$ cat config.mk
export PLATFORM = ihp-sg13g2
export DESIGN_NAME = wb_arbiter_flat
export DESIGN_NICKNAME = d
export VERILOG_FILES = /design/src/rtl/wb_arbiter_if.sv /design/src/rtl/wb_arbiter.sv /design/src/flat_wrapper.sv
export SDC_FILE = /design/constraint.sdc
export NUM_CORES = 1
export LEC_CHECK = 0
export BUFFER_PORTS_ARGS = -buffer_cell sg13g2_buf_2
export CAP_MARGIN = 20
export CORE_UTILIZATION = 40
export DETAILED_ROUTE_END_ITERATION = 8
export SLEW_MARGIN = 20
export SYNTH_ARGS = -nofsm -noshare
export SYNTH_HDL_FRONTEND = slang
export SYNTH_SLANG_ARGS = --single-unit
$ cat constraint.sdc
create_clock -name clk -period 2.1 [get_ports clk]
set_clock_uncertainty 0.1 [all_clocks]
set_input_delay 0.63 -clock clk [delete_from_list [all_inputs] [get_ports clk]]
set_output_delay 0.63 -clock clk [all_outputs]
set_load 0.01 [all_outputs]
$ cat src/rtl/wb_arbiter_if.sv
// Bus bundle for the register-file write arbiter: pipeline and long-latency
// result inputs, the write port, and the hazard/flow-control status outputs.
interface wb_arbiter_if #(
    parameter int WIDTH = 32,
    parameter int DEPTH = 4
);
    localparam int CW = $clog2(DEPTH) + 1;

    logic             pipe_valid;
    logic [4:0]       pipe_rd;
    logic [WIDTH-1:0] pipe_data;
    logic             lu_valid;
    logic [4:0]       lu_rd;
    logic [WIDTH-1:0] lu_data;
    logic             lu_ready;
    logic             we;
    logic [4:0]       wa;
    logic [WIDTH-1:0] wd;
    logic [31:0]      pending;
    logic [CW-1:0]    fifo_count;
    logic             stall_req;

    modport slave (
        input  pipe_valid, pipe_rd, pipe_data, lu_valid, lu_rd, lu_data,
        output lu_ready, we, wa, wd, pending, fifo_count, stall_req
    );

    modport master (
        output pipe_valid, pipe_rd, pipe_data, lu_valid, lu_rd, lu_data,
        input  lu_ready, we, wa, wd, pending, fifo_count, stall_req
    );
endinterface

$ cat src/rtl/wb_arbiter.sv
// Register-file write arbiter: the in-order pipeline has priority, long-latency
// results wait in a FIFO, and a starvation counter asks upstream for a stall.
module wb_arbiter #(
    parameter int WIDTH  = 32,
    parameter int DEPTH  = 4,
    parameter int STARVE = 8
) (
    input logic         clk,
    input logic         rst_n,
    wb_arbiter_if.slave bus
);
    localparam int AW   = $clog2(DEPTH);
    localparam int CW   = AW + 1;
    localparam int AGEW = $clog2(STARVE + 1);

    logic [4:0]       rdMem_q   [DEPTH];
    logic [WIDTH-1:0] dataMem_q [DEPTH];

    logic [AW-1:0]    rdPtr_q, rdPtr_d;
    logic [AW-1:0]    wrPtr_q, wrPtr_d;
    logic [CW-1:0]    count_q, count_d;
    logic [AGEW-1:0]  age_q, age_d;
    logic             stall_q, stall_d;
    logic             we_q, we_d;
    logic [4:0]       wa_q, wa_d;
    logic [WIDTH-1:0] wd_q, wd_d;

    logic             luReady;
    logic             pipeSel;
    logic             popEn;
    logic             pushEn;
    logic [31:0]      pendingVec;
    logic [AW-1:0]    offset;

    // Occupancy comes only from registered state, so a pop cannot open a slot the same cycle.
    assign luReady = (count_q < CW'(DEPTH));
    assign pipeSel = bus.pipe_valid && (bus.pipe_rd != 5'd0);
    assign popEn   = !pipeSel && (count_q != '0);
    assign pushEn  = bus.lu_valid && luReady && (bus.lu_rd != 5'd0);

    always_comb begin
        we_d    = 1'b0;
        wa_d    = wa_q;
        wd_d    = wd_q;
        rdPtr_d = rdPtr_q;
        wrPtr_d = wrPtr_q;
        count_d = count_q;
        age_d   = age_q;

        if (pipeSel) begin
            we_d = 1'b1;
            wa_d = bus.pipe_rd;
            wd_d = bus.pipe_data;
        end else if (popEn) begin
            we_d    = 1'b1;
            wa_d    = rdMem_q[rdPtr_q];
            wd_d    = dataMem_q[rdPtr_q];
            rdPtr_d = rdPtr_q + AW'(1);
        end

        if (pushEn) begin
            wrPtr_d = wrPtr_q + AW'(1);
        end

        if (pushEn && !popEn) begin
            count_d = count_q + CW'(1);
        end else if (popEn && !pushEn) begin
            count_d = count_q - CW'(1);
        end

        if ((count_q == '0) || popEn) begin
            age_d = '0;
        end else if (age_q < AGEW'(STARVE)) begin
            age_d = age_q + AGEW'(1);
        end

        stall_d = (age_d == AGEW'(STARVE));
    end

    always_ff @(posedge clk or negedge rst_n) begin
        if (!rst_n) begin
            we_q    <= 1'b0;
            wa_q    <= '0;
            wd_q    <= '0;
            rdPtr_q <= '0;
            wrPtr_q <= '0;
            count_q <= '0;
            age_q   <= '0;
            stall_q <= 1'b0;
        end else begin
            we_q    <= we_d;
            wa_q    <= wa_d;
            wd_q    <= wd_d;
            rdPtr_q <= rdPtr_d;
            wrPtr_q <= wrPtr_d;
            count_q <= count_d;
            age_q   <= age_d;
            stall_q <= stall_d;
        end
    end

    // Entry storage needs no reset: validity is defined purely by the pointers and count.
    always_ff @(posedge clk) begin
        if (pushEn) begin
            rdMem_q[wrPtr_q]   <= bus.lu_rd;
            dataMem_q[wrPtr_q] <= bus.lu_data;
        end
    end

    always_comb begin
        pendingVec = '0;
        offset     = '0;
        for (int i = 0; i < DEPTH; i++) begin
            offset = AW'(i) - rdPtr_q;
            if ({1'b0, offset} < count_q) begin
                pendingVec[rdMem_q[i]] = 1'b1;
            end
        end
    end

    assign bus.lu_ready   = luReady;
    assign bus.we         = we_q;
    assign bus.wa         = wa_q;
    assign bus.wd         = wd_q;
    assign bus.pending    = pendingVec;
    assign bus.fifo_count = count_q;
    assign bus.stall_req  = stall_q;
endmodule

$ cat src/flat_wrapper.sv
// flat-port wrapper written by rule: the top's interface ports become plain ports
module wb_arbiter_flat 
#(
    parameter int WIDTH  = 32,
    parameter int DEPTH  = 4,
    parameter int STARVE = 8
)
  (clk, rst_n, bus_pipe_valid, bus_pipe_rd, bus_pipe_data, bus_lu_valid, bus_lu_rd, bus_lu_data, bus_lu_ready, bus_we, bus_wa, bus_wd, bus_pending, bus_fifo_count, bus_stall_req);
  wb_arbiter_if #(.WIDTH(WIDTH), .DEPTH(DEPTH)) bus_i ();
  input logic clk;
  input logic rst_n;
  input wire logic [$bits(bus_i.pipe_valid)-1:0] bus_pipe_valid;
  input wire logic [$bits(bus_i.pipe_rd)-1:0] bus_pipe_rd;
  input wire logic [$bits(bus_i.pipe_data)-1:0] bus_pipe_data;
  input wire logic [$bits(bus_i.lu_valid)-1:0] bus_lu_valid;
  input wire logic [$bits(bus_i.lu_rd)-1:0] bus_lu_rd;
  input wire logic [$bits(bus_i.lu_data)-1:0] bus_lu_data;
  output wire logic [$bits(bus_i.lu_ready)-1:0] bus_lu_ready;
  output wire logic [$bits(bus_i.we)-1:0] bus_we;
  output wire logic [$bits(bus_i.wa)-1:0] bus_wa;
  output wire logic [$bits(bus_i.wd)-1:0] bus_wd;
  output wire logic [$bits(bus_i.pending)-1:0] bus_pending;
  output wire logic [$bits(bus_i.fifo_count)-1:0] bus_fifo_count;
  output wire logic [$bits(bus_i.stall_req)-1:0] bus_stall_req;
  assign bus_i.pipe_valid = bus_pipe_valid;
  assign bus_i.pipe_rd = bus_pipe_rd;
  assign bus_i.pipe_data = bus_pipe_data;
  assign bus_i.lu_valid = bus_lu_valid;
  assign bus_i.lu_rd = bus_lu_rd;
  assign bus_i.lu_data = bus_lu_data;
  assign bus_lu_ready = bus_i.lu_ready;
  assign bus_we = bus_i.we;
  assign bus_wa = bus_i.wa;
  assign bus_wd = bus_i.wd;
  assign bus_pending = bus_i.pending;
  assign bus_fifo_count = bus_i.fifo_count;
  assign bus_stall_req = bus_i.stall_req;
  wb_arbiter #(.WIDTH(WIDTH), .DEPTH(DEPTH), .STARVE(STARVE)) u_core (.clk(clk), .rst_n(rst_n), .bus(bus_i));
endmodule
==> results.py, run 1 <==
metrics = {
    "pwr": {
        "p_per_area_mw_per_mm2": 766,
        "peakVddDrop_v": 0.0251,
        "power.switching_mw": 4.93,
        "swShare_pct": 27.0,
        "clkPwrFrac_pct": 18.9,
        "combPwrFrac_pct": 35.3,
        "power.total_mw": 18.2,
        "p_seq_share_pct": 45.8,
        "p_int_mw": 13.3,
        "leakagePower_nw": 1700,
    },
    "place": {
        "dp_hpwl_microns": 31500,
        "portBuffers": 152,
        "placedCellCount": 1258,
        "gp_congestion": 0.510,
    },
    "detailed_routing": {
        "drtIter0Drc": 354,
        "post-route-drc-count": 0,
        "wl_microns": 40800,
        "ant_nets": 0,
        "wire_per_inst_microns": 30.5,
        "vias_per_cell": 6.07,
        "drt-pass1-iter-count": 6,
        "via_count": 8131,
    },
    "yosys": {
        "synth_area_sq_mm": 0.0198,
        "synth-main-ff-cell": "dfrbpq_1",
        "yosysWarnings": 1,
        "syn_avg_cell_area_sq_um": 21.1,
        "syn_inst": 938,
        "yosys.area.top_type_share_pct": 49.1,
        "synth_cell_types": 36,
        "synth_area_leaders": "dfrbpq_1 (49%), mux2_1 (14%), mux4_1 (7.1%)",
        "synth_top_cell_by_area": "dfrbpq_1",
        "seq_area_frac_synth_pct": 49.1,
        "ys_ff_latch": 198,
    },
    "finish": {
        "antenna-diode-count": 0,
        "synthToLayoutAreaGrowth_pct": 20.6,
        "n_fill_cell": 2779,
        "layout_common_cells": "dfrbpq_1 (192), buf_2 (173), mux2_1 (149)",
        "finalNetCount": 1413,
        "layout.cells.non_filler": 1339,
        "layout_commonest_cell": "dfrbpq_1",
        "layout-drive-gt1-share_pct": 23.0,
    },
    "sta": {
        "fin_ws_ns": -0.108,
        "period_share_pct": 105,
        "drv_fanout": 1,
        "setup_viol": 32,
        "hold_violations": 0,
        "worstMarginPinSlew_ns": 0.437,
        "rsz0062_at_grt": "true",
        "maxSlewViolCount": 0,
        "max_freq_mhz": 453,
        "min_period_ns": 2.21,
        "slew_headroom_pct": 82.6,
    },
    "setup_path": {
        "r2r_end": "u_core.bus.wd[12]",
        "cp-start-kind": "register",
        "path_max_fanout": 6,
        "reg2reg_depth": 9,
        "crit_type": "reg2out",
        "r2r_start": "u_core.rdPtr_q[0]",
        "critPathMaxStageDelay_ns": 0.21,
        "reg2reg_slack_ns": 0.25,
        "required_ns": 1.37,
        "cp.arrival_ns": 1.48,
        "crit_top_cell": "buf_2",
        "cp_slowest_cell": "dfrbpq_2",
        "worstPathCellList": "buf_2 -> a22oi_1 -> o21ai_1 -> buf_2 -> and3_2 -> a22oi_1 -> nand3_1 -> buf_2",
        "endpoint_kind": "primary output",
    },
    "job": {
        "cap_violations": 0,
    },
    "clock_network": {
        "cts_made_buffers": 49,
        "cts_tree": "done",
        "cts_hold_buf": 0,
        "clkLatencyLatePin_ns": 0.37,
        "h-tree-depth": 5,
        "clock-sinks": 198,
        "cts.clk_slew.worst_paths_ns": 0.03,
        "clk_path_buf_depth": 3,
        "cts_root_buf": "buf_8",
    },
    "floorplanning": {
        "die_h_microns": 257,
        "dieWidth_microns": 257,
        "core_area_sq_mm": 0.0486,
        "die_area_sq_mm": 0.0662,
        "start_util_pct": 40.6,
        "pin_count": 153,
        "rows": 58,
        "nWellTaps": 0,
    },
    "worst_hold_path": {
        "hp-start": "u_core.wrPtr_q[0]",
        "hold_path.class": "reg2reg",
        "holdPathStages": 1,
        "holdPathEnd": "u_core.wrPtr_q[0]",
    },
    "grt": {
        "overflow": 0,
        "grt_max_degree": 17,
        "grt_pass1_wl_microns": 61100,
        "grt.total_usage_pct": 8.02,
        "antenna_found_initial": 0,
        "grt_pass1_vias": 8676,
    },
    "run_status": {
        "violations": "max-fanout violations, negative setup slack",
        "status": "finished with violations",
    },
}
-- critical path: cells and delay by family (launching register included) --
kind	cells	cell delay, ns
buffers and inverters	3	0.33
and+or+nand+nor	2	0.29
DFF	1	0.21
AOI/OAI and AO/OA	3	0.28
-- worst max path at each step --
| stage | to | from | slack, ns | cells past startpoint |
|---|---|---|---|---|
| after floorplan | bus_pending[19] | u_core.bus.fifo_count[0] | 0.32 | 8 |
| after CTS | bus_pending[5] | u_core.bus.fifo_count[1] | -0.08 | 8 |
| final | bus_pending[27] | u_core.bus.fifo_count[1] | -0.11 | 8 |
| after global placement | u_core.dataMem_q[2][9] | bus_lu_rd[2] | 0.10 | 7 |
| after detailed placement | u_core.dataMem_q[2][8] | bus_lu_rd[0] | 0.08 | 7 |
| after global routing | bus_pending[11] | u_core.bus.fifo_count[1] | -0.22 | 8 |
-- cells in the mapped netlist (7+ instances only) --
cell,count
nand2b_1,19
o21ai_1,49
mux4_1,37
mux2_1,149
buf_16,14
nor2b_1,52
buf_8,12
and2_1,11
or4_1,14
nor2_1,26
nor4_2,10
buf_1,42
or2_1,9
a22oi_1,18
nand4_1,40
dfrbpq_1,198
a21oi_1,43
nor2_2,7
nor3_1,16
nand3_1,25
buf_2,23
nand2_1,54
nor4_1,17
inv_1,16
-- layout make-up --
class	instances	area [sq um]	area share, %
clock buffers	49	1500	6.31
multi-input cells	628	8690	36.5
flip-flops and latches	198	9710	40.8
inverters	16	87.1	0.366
tie cells	148	1070	4.51
repair buffers	294	2730	11.4
clock inverters	6	32.7	0.137
-- what timing repair did --
item                       4_1_cts  5_1_grt
setup endpoints to repair       32       32
pin swaps                       56       34
setup buffers                   21        6
gates resized for setup         41       29
-- per-stage QoR --
| step | hold WS [ns] | setup TNS [ns] | worst slack (ns) | utilization (%) | area, sq um |
|---|---|---|---|---|---|
| finish | 0.214 | -2.51 | -0.108 | 49.0 | 23800 |
| global route | 0.226 | -5.94 | -0.222 | 49.0 | 23800 |
| CTS | 0.217 | -2.05 | -0.0832 | 48.6 | 23600 |
| detailed placement | 0.204 | 0 | 0.0804 | 44.6 | 21700 |
| global placement | 0.199 | 0 | 0.101 | 44.6 | 21700 |
| floorplan | 0.183 | 0 | 0.316 | - | 20800 |
-- sequential cells by signal (all words and copies together), names as in the netlist --
signal	count
u_core.age_q	4
u_core.dataMem_q	128
u_core.rdMem_q	20
u_core.bus.wd	32
u_core.bus.stall_req	1
u_core.bus.fifo_count	3
u_core.rdPtr_q	2
u_core.wrPtr_q	2
u_core.bus.wa	5
u_core.bus.we	1
-- metal layers --
metal | vias up | GRT usage, % | wire length, microns
Metal5 | - | 0 | 11
Metal1 | 4231 | - | -
Metal2 | 3739 | 19.7 | 22100
Metal4 | 2 | 0.164 | 859
Metal3 | 159 | 12.9 | 17800
-- kinds of logic (layout without fill, tap and decap cells) --
family | after synthesis | count (layout) | synth area share [%]
and+or+nand+nor | 319 | 319 | 15.9
AOI/OAI and AO/OA | 114 | 114 | 5.49
xor gates and xnor gates | 9 | 9 | 0.661
buffers and inverters | 111 | 365 | 7.98
DFF | 198 | 198 | 49.1
other | 1 | 148 | 0.0367
muxes | 186 | 186 | 20.8
-- power by group through the flow --
stage	registers (mW)	clock network, mW	logic [mW]
2_1_floorplan	8.08	0	4.75
3_3_place_gp	8.37	0	5.88
3_5_place_dp	8.41	0	5.93
4_1_cts	8.37	3.48	6.27
5_1_grt	8.53	3.65	6.96
6_report	8.37	3.44	6.44
Power figures use the tool's default switching activity.
==> run 2, diff against run 1 <==
Settings changed: ABC_AREA set to 1, CORE_MARGIN set to 20.
==> run 2 against run 1 <==
  * The run still ends with max-fanout violations, negative setup slack unresolved
  * Core utilization up 1.9 points
  * Die area is 0.11% higher
  * Sequential cell count stayed put
  * Sequential power is 2.9% lower
  * Critical path depth is 1 higher
  * Clock-buffer cell count unchanged
  * Routed wire length increased by 2.6%
  * Worst setup slack worse by 0.026 ns
  * Largest cell class unchanged
==> results.py, run 2 <==
metrics = {
    "worst_hold_path": {
        "hold_path.class": "reg2reg",
        "hp-start": "u_core.dataMem_q[3][8]",
    },
    "finish": {
        "synthToLayoutAreaGrowth_pct": 23.8,
        "layout.cells.non_filler": 1688,
        "post-route-cell-area_sq_mm": 0.0234,
        "layout-drive-gt1-share_pct": 19.6,
        "layout_common_cells": "nand2_1 (315), o21ai_1 (230), dfrbpq_1 (193)",
        "n_fill_cell": 2719,
        "largest_reg_flops": 128,
        "antenna-diode-count": 0,
        "finalNetCount": 1762,
        "regMostFlops": "u_core.dataMem_q",
        "layout_commonest_cell": "nand2_1",
    },
    "detailed_routing": {
        "drtIter0Drc": 380,
        "wire_per_inst_microns": 24.8,
        "drt-pass1-iter-count": 5,
        "ant_nets": 0,
        "vias_per_cell": 5.58,
        "via_count": 9418,
        "wl_microns": 41900,
        "post-route-drc-count": 0,
    },
    "grt": {
        "grt_pass1_vias": 9697,
        "grt_max_degree": 17,
        "grt.total_usage_pct": 8.28,
        "grtUsagemetal3_pct": 13.7,
        "grt_pass1_wl_microns": 63900,
        "antenna_found_initial": 0,
        "groute.layer.metal4.usage_pct": 0.185,
        "busiest_layer": "Metal2",
        "grtUsagemetal2_pct": 19.9,
        "overflow": 0,
    },
    "run_status": {
        "violations": "max-fanout violations, negative setup slack",
        "status": "finished with violations",
    },
    "clock_network": {
        "cts_tree": "done",
        "cts_root_buf": "buf_8",
        "clk_path_buf_depth": 3,
        "h-tree-depth": 5,
        "clkLatencyLatePin_ns": 0.37,
        "clock-sinks": 198,
        "cts.clk_slew.worst_paths_ns": 0.03,
        "cts_made_buffers": 49,
    },
    "yosys": {
        "seq_area_frac_synth_pct": 51.3,
        "synth_cell_types": 27,
        "ys_ff_latch": 198,
        "syn_inst": 1282,
        "yosysWarnings": 1,
        "yosys.cell_count.top_type": "nand2_1",
        "synth_area_leaders": "dfrbpq_1 (51%), nand2_1 (13%), o21ai_1 (11%)",
        "yosys.area.top_type_share_pct": 51.3,
        "synth-main-ff-cell": "dfrbpq_1",
        "synth_top_cell_by_area": "dfrbpq_1",
        "syn_avg_cell_area_sq_um": 14.7,
        "synth_area_sq_mm": 0.0189,
        "synth_common_cells": "nand2_1 (342), o21ai_1 (230), dfrbpq_1 (198), inv_1 (87)",
    },
    "pwr": {
        "power.switching_mw": 4.90,
        "leakagePower_nw": 1530,
        "p_seq_share_pct": 49.1,
        "p_per_area_mw_per_mm2": 707,
        "combPwrFrac_pct": 30.2,
        "clkPwrFrac_pct": 20.7,
        "swShare_pct": 29.6,
        "p_int_mw": 11.6,
        "peakVddDrop_v": 0.0166,
    },
    "setup_path": {
        "cp_slowest_cell": "dfrbpq_2",
        "cp.arrival_ns": 1.50,
        "endpoint_kind": "primary output",
        "cp-start-kind": "register",
        "setup.worst_path.start": "u_core.rdPtr_q[1]",
        "crit_type": "reg2out",
        "r2r_start": "u_core.rdPtr_q[0]",
        "crit_buf_inv": 2,
        "critPathMaxStageDelay_ns": 0.20,
        "worstPathCellList": "xor2_1 -> nor2b_1 -> o21ai_1 -> nand2_2 -> nor2_2 -> buf_2 -> nand2_2 -> nand3_1 -> buf_2",
        "required_ns": 1.37,
        "path_max_fanout": 3,
        "critical-path-top-delay-family": "simple AND/OR/NAND/NOR gates",
    },
    "floorplanning": {
        "dieWidth_microns": 257,
        "core_area_sq_mm": 0.0459,
        "rows": 56,
        "nWellTaps": 0,
        "die_area_sq_mm": 0.0662,
        "pin_count": 153,
        "start_util_pct": 41.2,
        "die_h_microns": 257,
    },
    "place": {
        "portBuffers": 152,
        "dp_hpwl_microns": 32400,
        "placedCellCount": 1612,
        "gp_congestion": 0.515,
        "place_worst_setup_slack_ns": 0.108,
        "placed_area_sq_mm": 0.0213,
    },
    "sta": {
        "worstMarginPinSlew_ns": 0.495,
        "setup_viol": 32,
        "hold_violations": 0,
        "period_share_pct": 106,
        "drv_fanout": 1,
        "fin_ws_ns": -0.134,
        "slew_headroom_pct": 80.3,
        "rsz0062_at_grt": "true",
        "min_period_ns": 2.23,
        "maxSlewViolCount": 0,
        "max_freq_mhz": 448,
    },
    "job": {
        "cap_violations": 0,
    },
}
-- run 2: cell count changes after synthesis, moves of 37 or more --
| cell | change |
|---|---|
| a21oi_1 | +40 |
| nor2b_1 | -42 |
| mux4_1 | -37 |
| mux2_1 | -145 |
| o21ai_1 | +181 |
| nand4_1 | -40 |
| inv_1 | +71 |
| nor2_1 | +41 |
| nand3_1 | +58 |
| nand2_1 | +288 |
-- run 2: layer usage --
metal	wire length (microns)	share of wire (%)
Metal2	21900	52
Metal3	18900	45
Metal4	1080	2.6
Metal5	20	0.048
-- run 2: layout make-up --
cell class	instances	area (sq um)	share of cell area, %
clock inverter	6	32.7	0.140
multi-input combinational	899	7800	33.3
sequential	198	9710	41.5
timing repair buffer	292	2720	11.6
clock buffer	49	1500	6.43
tie	148	1070	4.59
inverter	96	557	2.38
-- run 2: path summary, 6_finish.rpt --
path                                           to  slack (ns)  cells past startpoint
max                                bus_pending[3]       -0.13                      9
min                        u_core.dataMem_q[3][8]        0.18                      2
max reg2reg                     u_core.bus.wd[21]        0.40                     11
min reg2reg                u_core.dataMem_q[3][8]        0.18                      2
max in group asynchronous       u_core.bus.wd[11]        1.00                      3
min in group asynchronous       u_core.wrPtr_q[0]        0.42                      1
-- run 2: timing repair --
item | CTS | global route
hold buffers | 0 | 0
pin swaps | 32 | 18
resized for setup | 37 | 22
setup buffers | 22 | 0
setup endpoints to repair | 32 | 32
-- run 2: through the flow --
step,utilization (%),TNS [ns],total power [mW],hold slack (ns)
2_1_floorplan,-,0,11.1,0.165
3_3_place_gp,46.4,0,12.6,0.177
3_5_place_dp,46.4,0,12.8,0.179
4_1_cts,50.7,-2.52,16.5,0.187
5_1_grt,50.9,-6.72,17.5,0.195
6_report,50.9,-3.19,16.6,0.183
-- run 2: power by group through the flow --
stage	registers (mW)	clock network (mW)	logic, mW
floorplan	7.92	0	3.23
global placement	8.13	0	4.48
detailed placement	8.16	0	4.59
CTS	8.13	3.47	4.95
global route	8.26	3.64	5.60
finish	8.13	3.43	4.99
-- run 2: kinds of logic after synthesis --
group | after synthesis | synth area share [%]
AO/OA/AOI/OAI | 329 | 15.9
multiplexers | 4 | 0.384
buffers and inverters | 184 | 8.27
AND/OR/NAND/NOR | 559 | 23.5
other | 1 | 0.0384
flip-flops | 198 | 51.3
XOR/XNOR | 7 | 0.538
-- run 2: worst register-to-register path, stage delays in order (launching register included) --
cell and delay [ns]:
dfrbpq_2 0.19, buf_8 0.08, buf_1 0.07, buf_1 0.11, inv_1 0.21, buf_1 0.24
buf_1 0.21, a21oi_1 0.10, o21ai_1 0.06, o21ai_1 0.09, nand2_1 0.06, nand3_1 0.06
==> run 3, diff against run 2 <==
Clock period 2.1 ns to 2.3 ns, I/O delays scaled along.
==> run 3 against run 2 <==
  * The run ends with max-fanout violations unresolved
  * Die area did not move
  * Via count is 0.81% higher
  * Sequential cell count unchanged
  * Core utilization decreased by 0.40 points
  * Design area down 0.78%
  * Critical endpoint is now bus_pending[5]
==> results.py, run 3 (same netlist as run 2, synthesis figures left out) <==
metrics = {
    "finish": {
        "regMostFlops": "u_core.dataMem_q",
        "n_fill_cell": 2754,
        "post-route-util_pct": 50.5,
        "largest_reg_flops": 128,
        "post-route-cell-area_sq_mm": 0.0232,
        "final-seq-area_sq_mm": 0.00971,
        "layout_common_cells": "nand2_1 (326), o21ai_1 (230), dfrbpq_1 (195)",
        "multi_input_area_sq_mm": 0.00771,
        "finalNetCount": 1756,
        "layout-drive-gt1-share_pct": 17.5,
        "layout_commonest_cell": "nand2_1",
        "synthToLayoutAreaGrowth_pct": 22.8,
        "antenna-diode-count": 0,
    },
    "floorplanning": {
        "pin_count": 153,
        "dieWidth_microns": 257,
        "start_util_pct": 41.2,
        "die_h_microns": 257,
        "core_area_sq_mm": 0.0459,
        "die_area_sq_mm": 0.0662,
        "nWellTaps": 0,
        "rows": 56,
    },
    "sta": {
        "min_period_ns": 2.27,
        "rsz0062_at_grt": "true",
        "slew_headroom_pct": 79.0,
        "drv_fanout": 1,
        "max_freq_mhz": 441,
        "worstMarginPinSlew_ns": 0.526,
        "maxSlewViolCount": 0,
        "hold_violations": 0,
        "period_share_pct": 98.6,
        "setup_viol": 0,
    },
    "setup_path": {
        "cp_slowest_cell": "dfrbpq_1",
        "crit_type": "reg2out",
        "cp.arrival_ns": 1.48,
        "required_ns": 1.51,
        "worstPathCellList": "xor2_1 -> nand2_1 -> nand3_1 -> nand2_2 -> nor3_2 -> nand2_1 -> nand3_1 -> buf_2",
        "cp-start-kind": "register",
        "critPathMaxStageDelay_ns": 0.22,
        "reg2reg_depth": 7,
        "critical-path-top-delay-family": "simple AND/OR/NAND/NOR gates",
        "reg2reg_slack_ns": 0.73,
        "r2r_end": "u_core.dataMem_q[1][2]",
        "path_max_fanout": 4,
        "endpoint_kind": "primary output",
        "r2r_start": "u_core.bus.fifo_count[2]",
        "crit_buf_inv": 1,
    },
    "clock_network": {
        "cts_hold_buf": 0,
        "cts_tree": "done",
        "clkLatencyLatePin_ns": 0.39,
        "cts.clk_slew.worst_paths_ns": 0.03,
        "cts_root_buf": "buf_8",
        "cts_made_buffers": 49,
        "clock-sinks": 198,
        "clk_path_buf_depth": 3,
        "h-tree-depth": 5,
    },
    "worst_hold_path": {
        "holdPathEnd": "u_core.dataMem_q[2][16]",
        "hp-start": "u_core.dataMem_q[2][16]",
        "hold_path.class": "reg2reg",
        "holdPathStages": 2,
    },
    "detailed_routing": {
        "wl_microns": 42000,
        "wire_per_inst_microns": 25.0,
        "ant_nets": 0,
        "via_count": 9494,
        "post-route-drc-count": 0,
        "drtIter0Drc": 433,
        "vias_per_cell": 5.64,
        "drt-pass1-iter-count": 4,
    },
    "grt": {
        "grt.total_usage_pct": 8.26,
        "grt_pass1_vias": 9558,
        "overflow": 0,
        "grt_pass1_wl_microns": 63800,
        "antenna_found_initial": 0,
        "grt_max_degree": 17,
    },
    "place": {
        "gp_congestion": 0.516,
        "portBuffers": 152,
        "placed_area_sq_mm": 0.0212,
        "dp_hpwl_microns": 32400,
    },
    "job": {
        "cap_violations": 0,
    },
    "pwr": {
        "peakVddDrop_v": 0.0261,
        "clkPwrFrac_pct": 20.8,
        "p_int_mw": 10.6,
        "combPwrFrac_pct": 29.6,
        "leakagePower_nw": 1540,
        "p_seq_share_pct": 49.6,
        "p_per_area_mw_per_mm2": 647,
        "power.switching_mw": 4.45,
        "swShare_pct": 29.6,
    },
    "run_status": {
        "violations": "max-fanout violations",
        "status": "finished with violations",
    },
}
run 3: cell types whose count changed in the layout (fill, tap and decap cells not counted), moves of 4 or more:
cell / before / now
buf_4: 11 / 6
buf_2: 168 / 161
a21oi_2: 7 / 1
buf_1: 100 / 106
a21oi_1: 76 / 82
nand2_1: 315 / 326
nor2_1: 59 / 63
nand2_2: 36 / 25
nor2_2: 17 / 13
run 3: final cells by class:
type / instances / area share, %
flip-flops and latches: 198 / 41.8
clock buffers: 49 / 6.48
repair buffers: 286 / 11.3
inverters: 96 / 2.42
tie cells: 148 / 4.63
clock inverters: 6 / 0.141
multi-input cells: 899 / 33.2
run 3: through the flow:
stage                     power [mW]  setup TNS (ns)  hold slack [ns]  cells  setup WS (ns)
after floorplan                 10.2               0            0.165   1429          0.598
after global placement          11.5         -0.0258            0.176   1608        -0.0169
after detailed placement        11.6               0            0.181   1608         0.0234
after CTS                       15.0               0            0.189   1675         0.0189
after global routing            15.8           -2.66            0.196   1682        -0.0960
final                           15.0               0            0.186   1682         0.0315
run 3: repair_timing:
action                                  CTS  global route
gates resized for setup                   9            23
pin swaps                                13            27
endpoints found under the setup margin   32            32
setup buffers                            12             7
run 3: worst max-delay path by stage:
stage,cells after the start,slack (ns),to,startpoint
after global placement,10,-0.02,u_core.bus.wd[20],bus_pipe_rd[3]
after CTS,9,0.02,bus_pending[20],u_core.bus.fifo_count[1]
after floorplan,8,0.60,bus_pending[0],u_core.rdPtr_q[0]
after global routing,10,-0.1,bus_pending[24],u_core.bus.fifo_count[0]
after detailed placement,10,0.02,u_core.bus.wd[20],bus_pipe_rd[3]
final,8,0.03,bus_pending[5],u_core.rdPtr_q[1]
run 3: worst reg2reg max path: stages, from the launching register on:
cell	delay [ns]
dfrbpq_1	0.24
nor2b_1	0.13
nor2b_2	0.24
and2_1	0.18
nand2_2	0.12
buf_2	0.15
buf_1	0.15
o21ai_1	0.11
run 3: power groups by stage:
| stage | Clock (mW) | Sequential, mW | Combinational [mW] |
|---|---|---|---|
| after floorplan | 0 | 7.23 | 2.95 |
| after global placement | 0 | 7.45 | 4.07 |
| after detailed placement | 0 | 7.48 | 4.14 |
| after CTS | 3.17 | 7.46 | 4.36 |
| after global routing | 3.30 | 7.57 | 4.97 |
| final | 3.13 | 7.45 | 4.44 |
run 3: per-layer routing:
metal | vias to the layer above | GRT usage [%] | share of wire, % | wire length, microns
Metal1 | 4998 | - | - | -
Metal2 | 4360 | 20.1 | 53 | 22300
Metal3 | 136 | 13.6 | 45 | 18900
Metal4 | 0 | 0.0264 | 1.7 | 729
Metal5 | - | 0 | 0 | 0
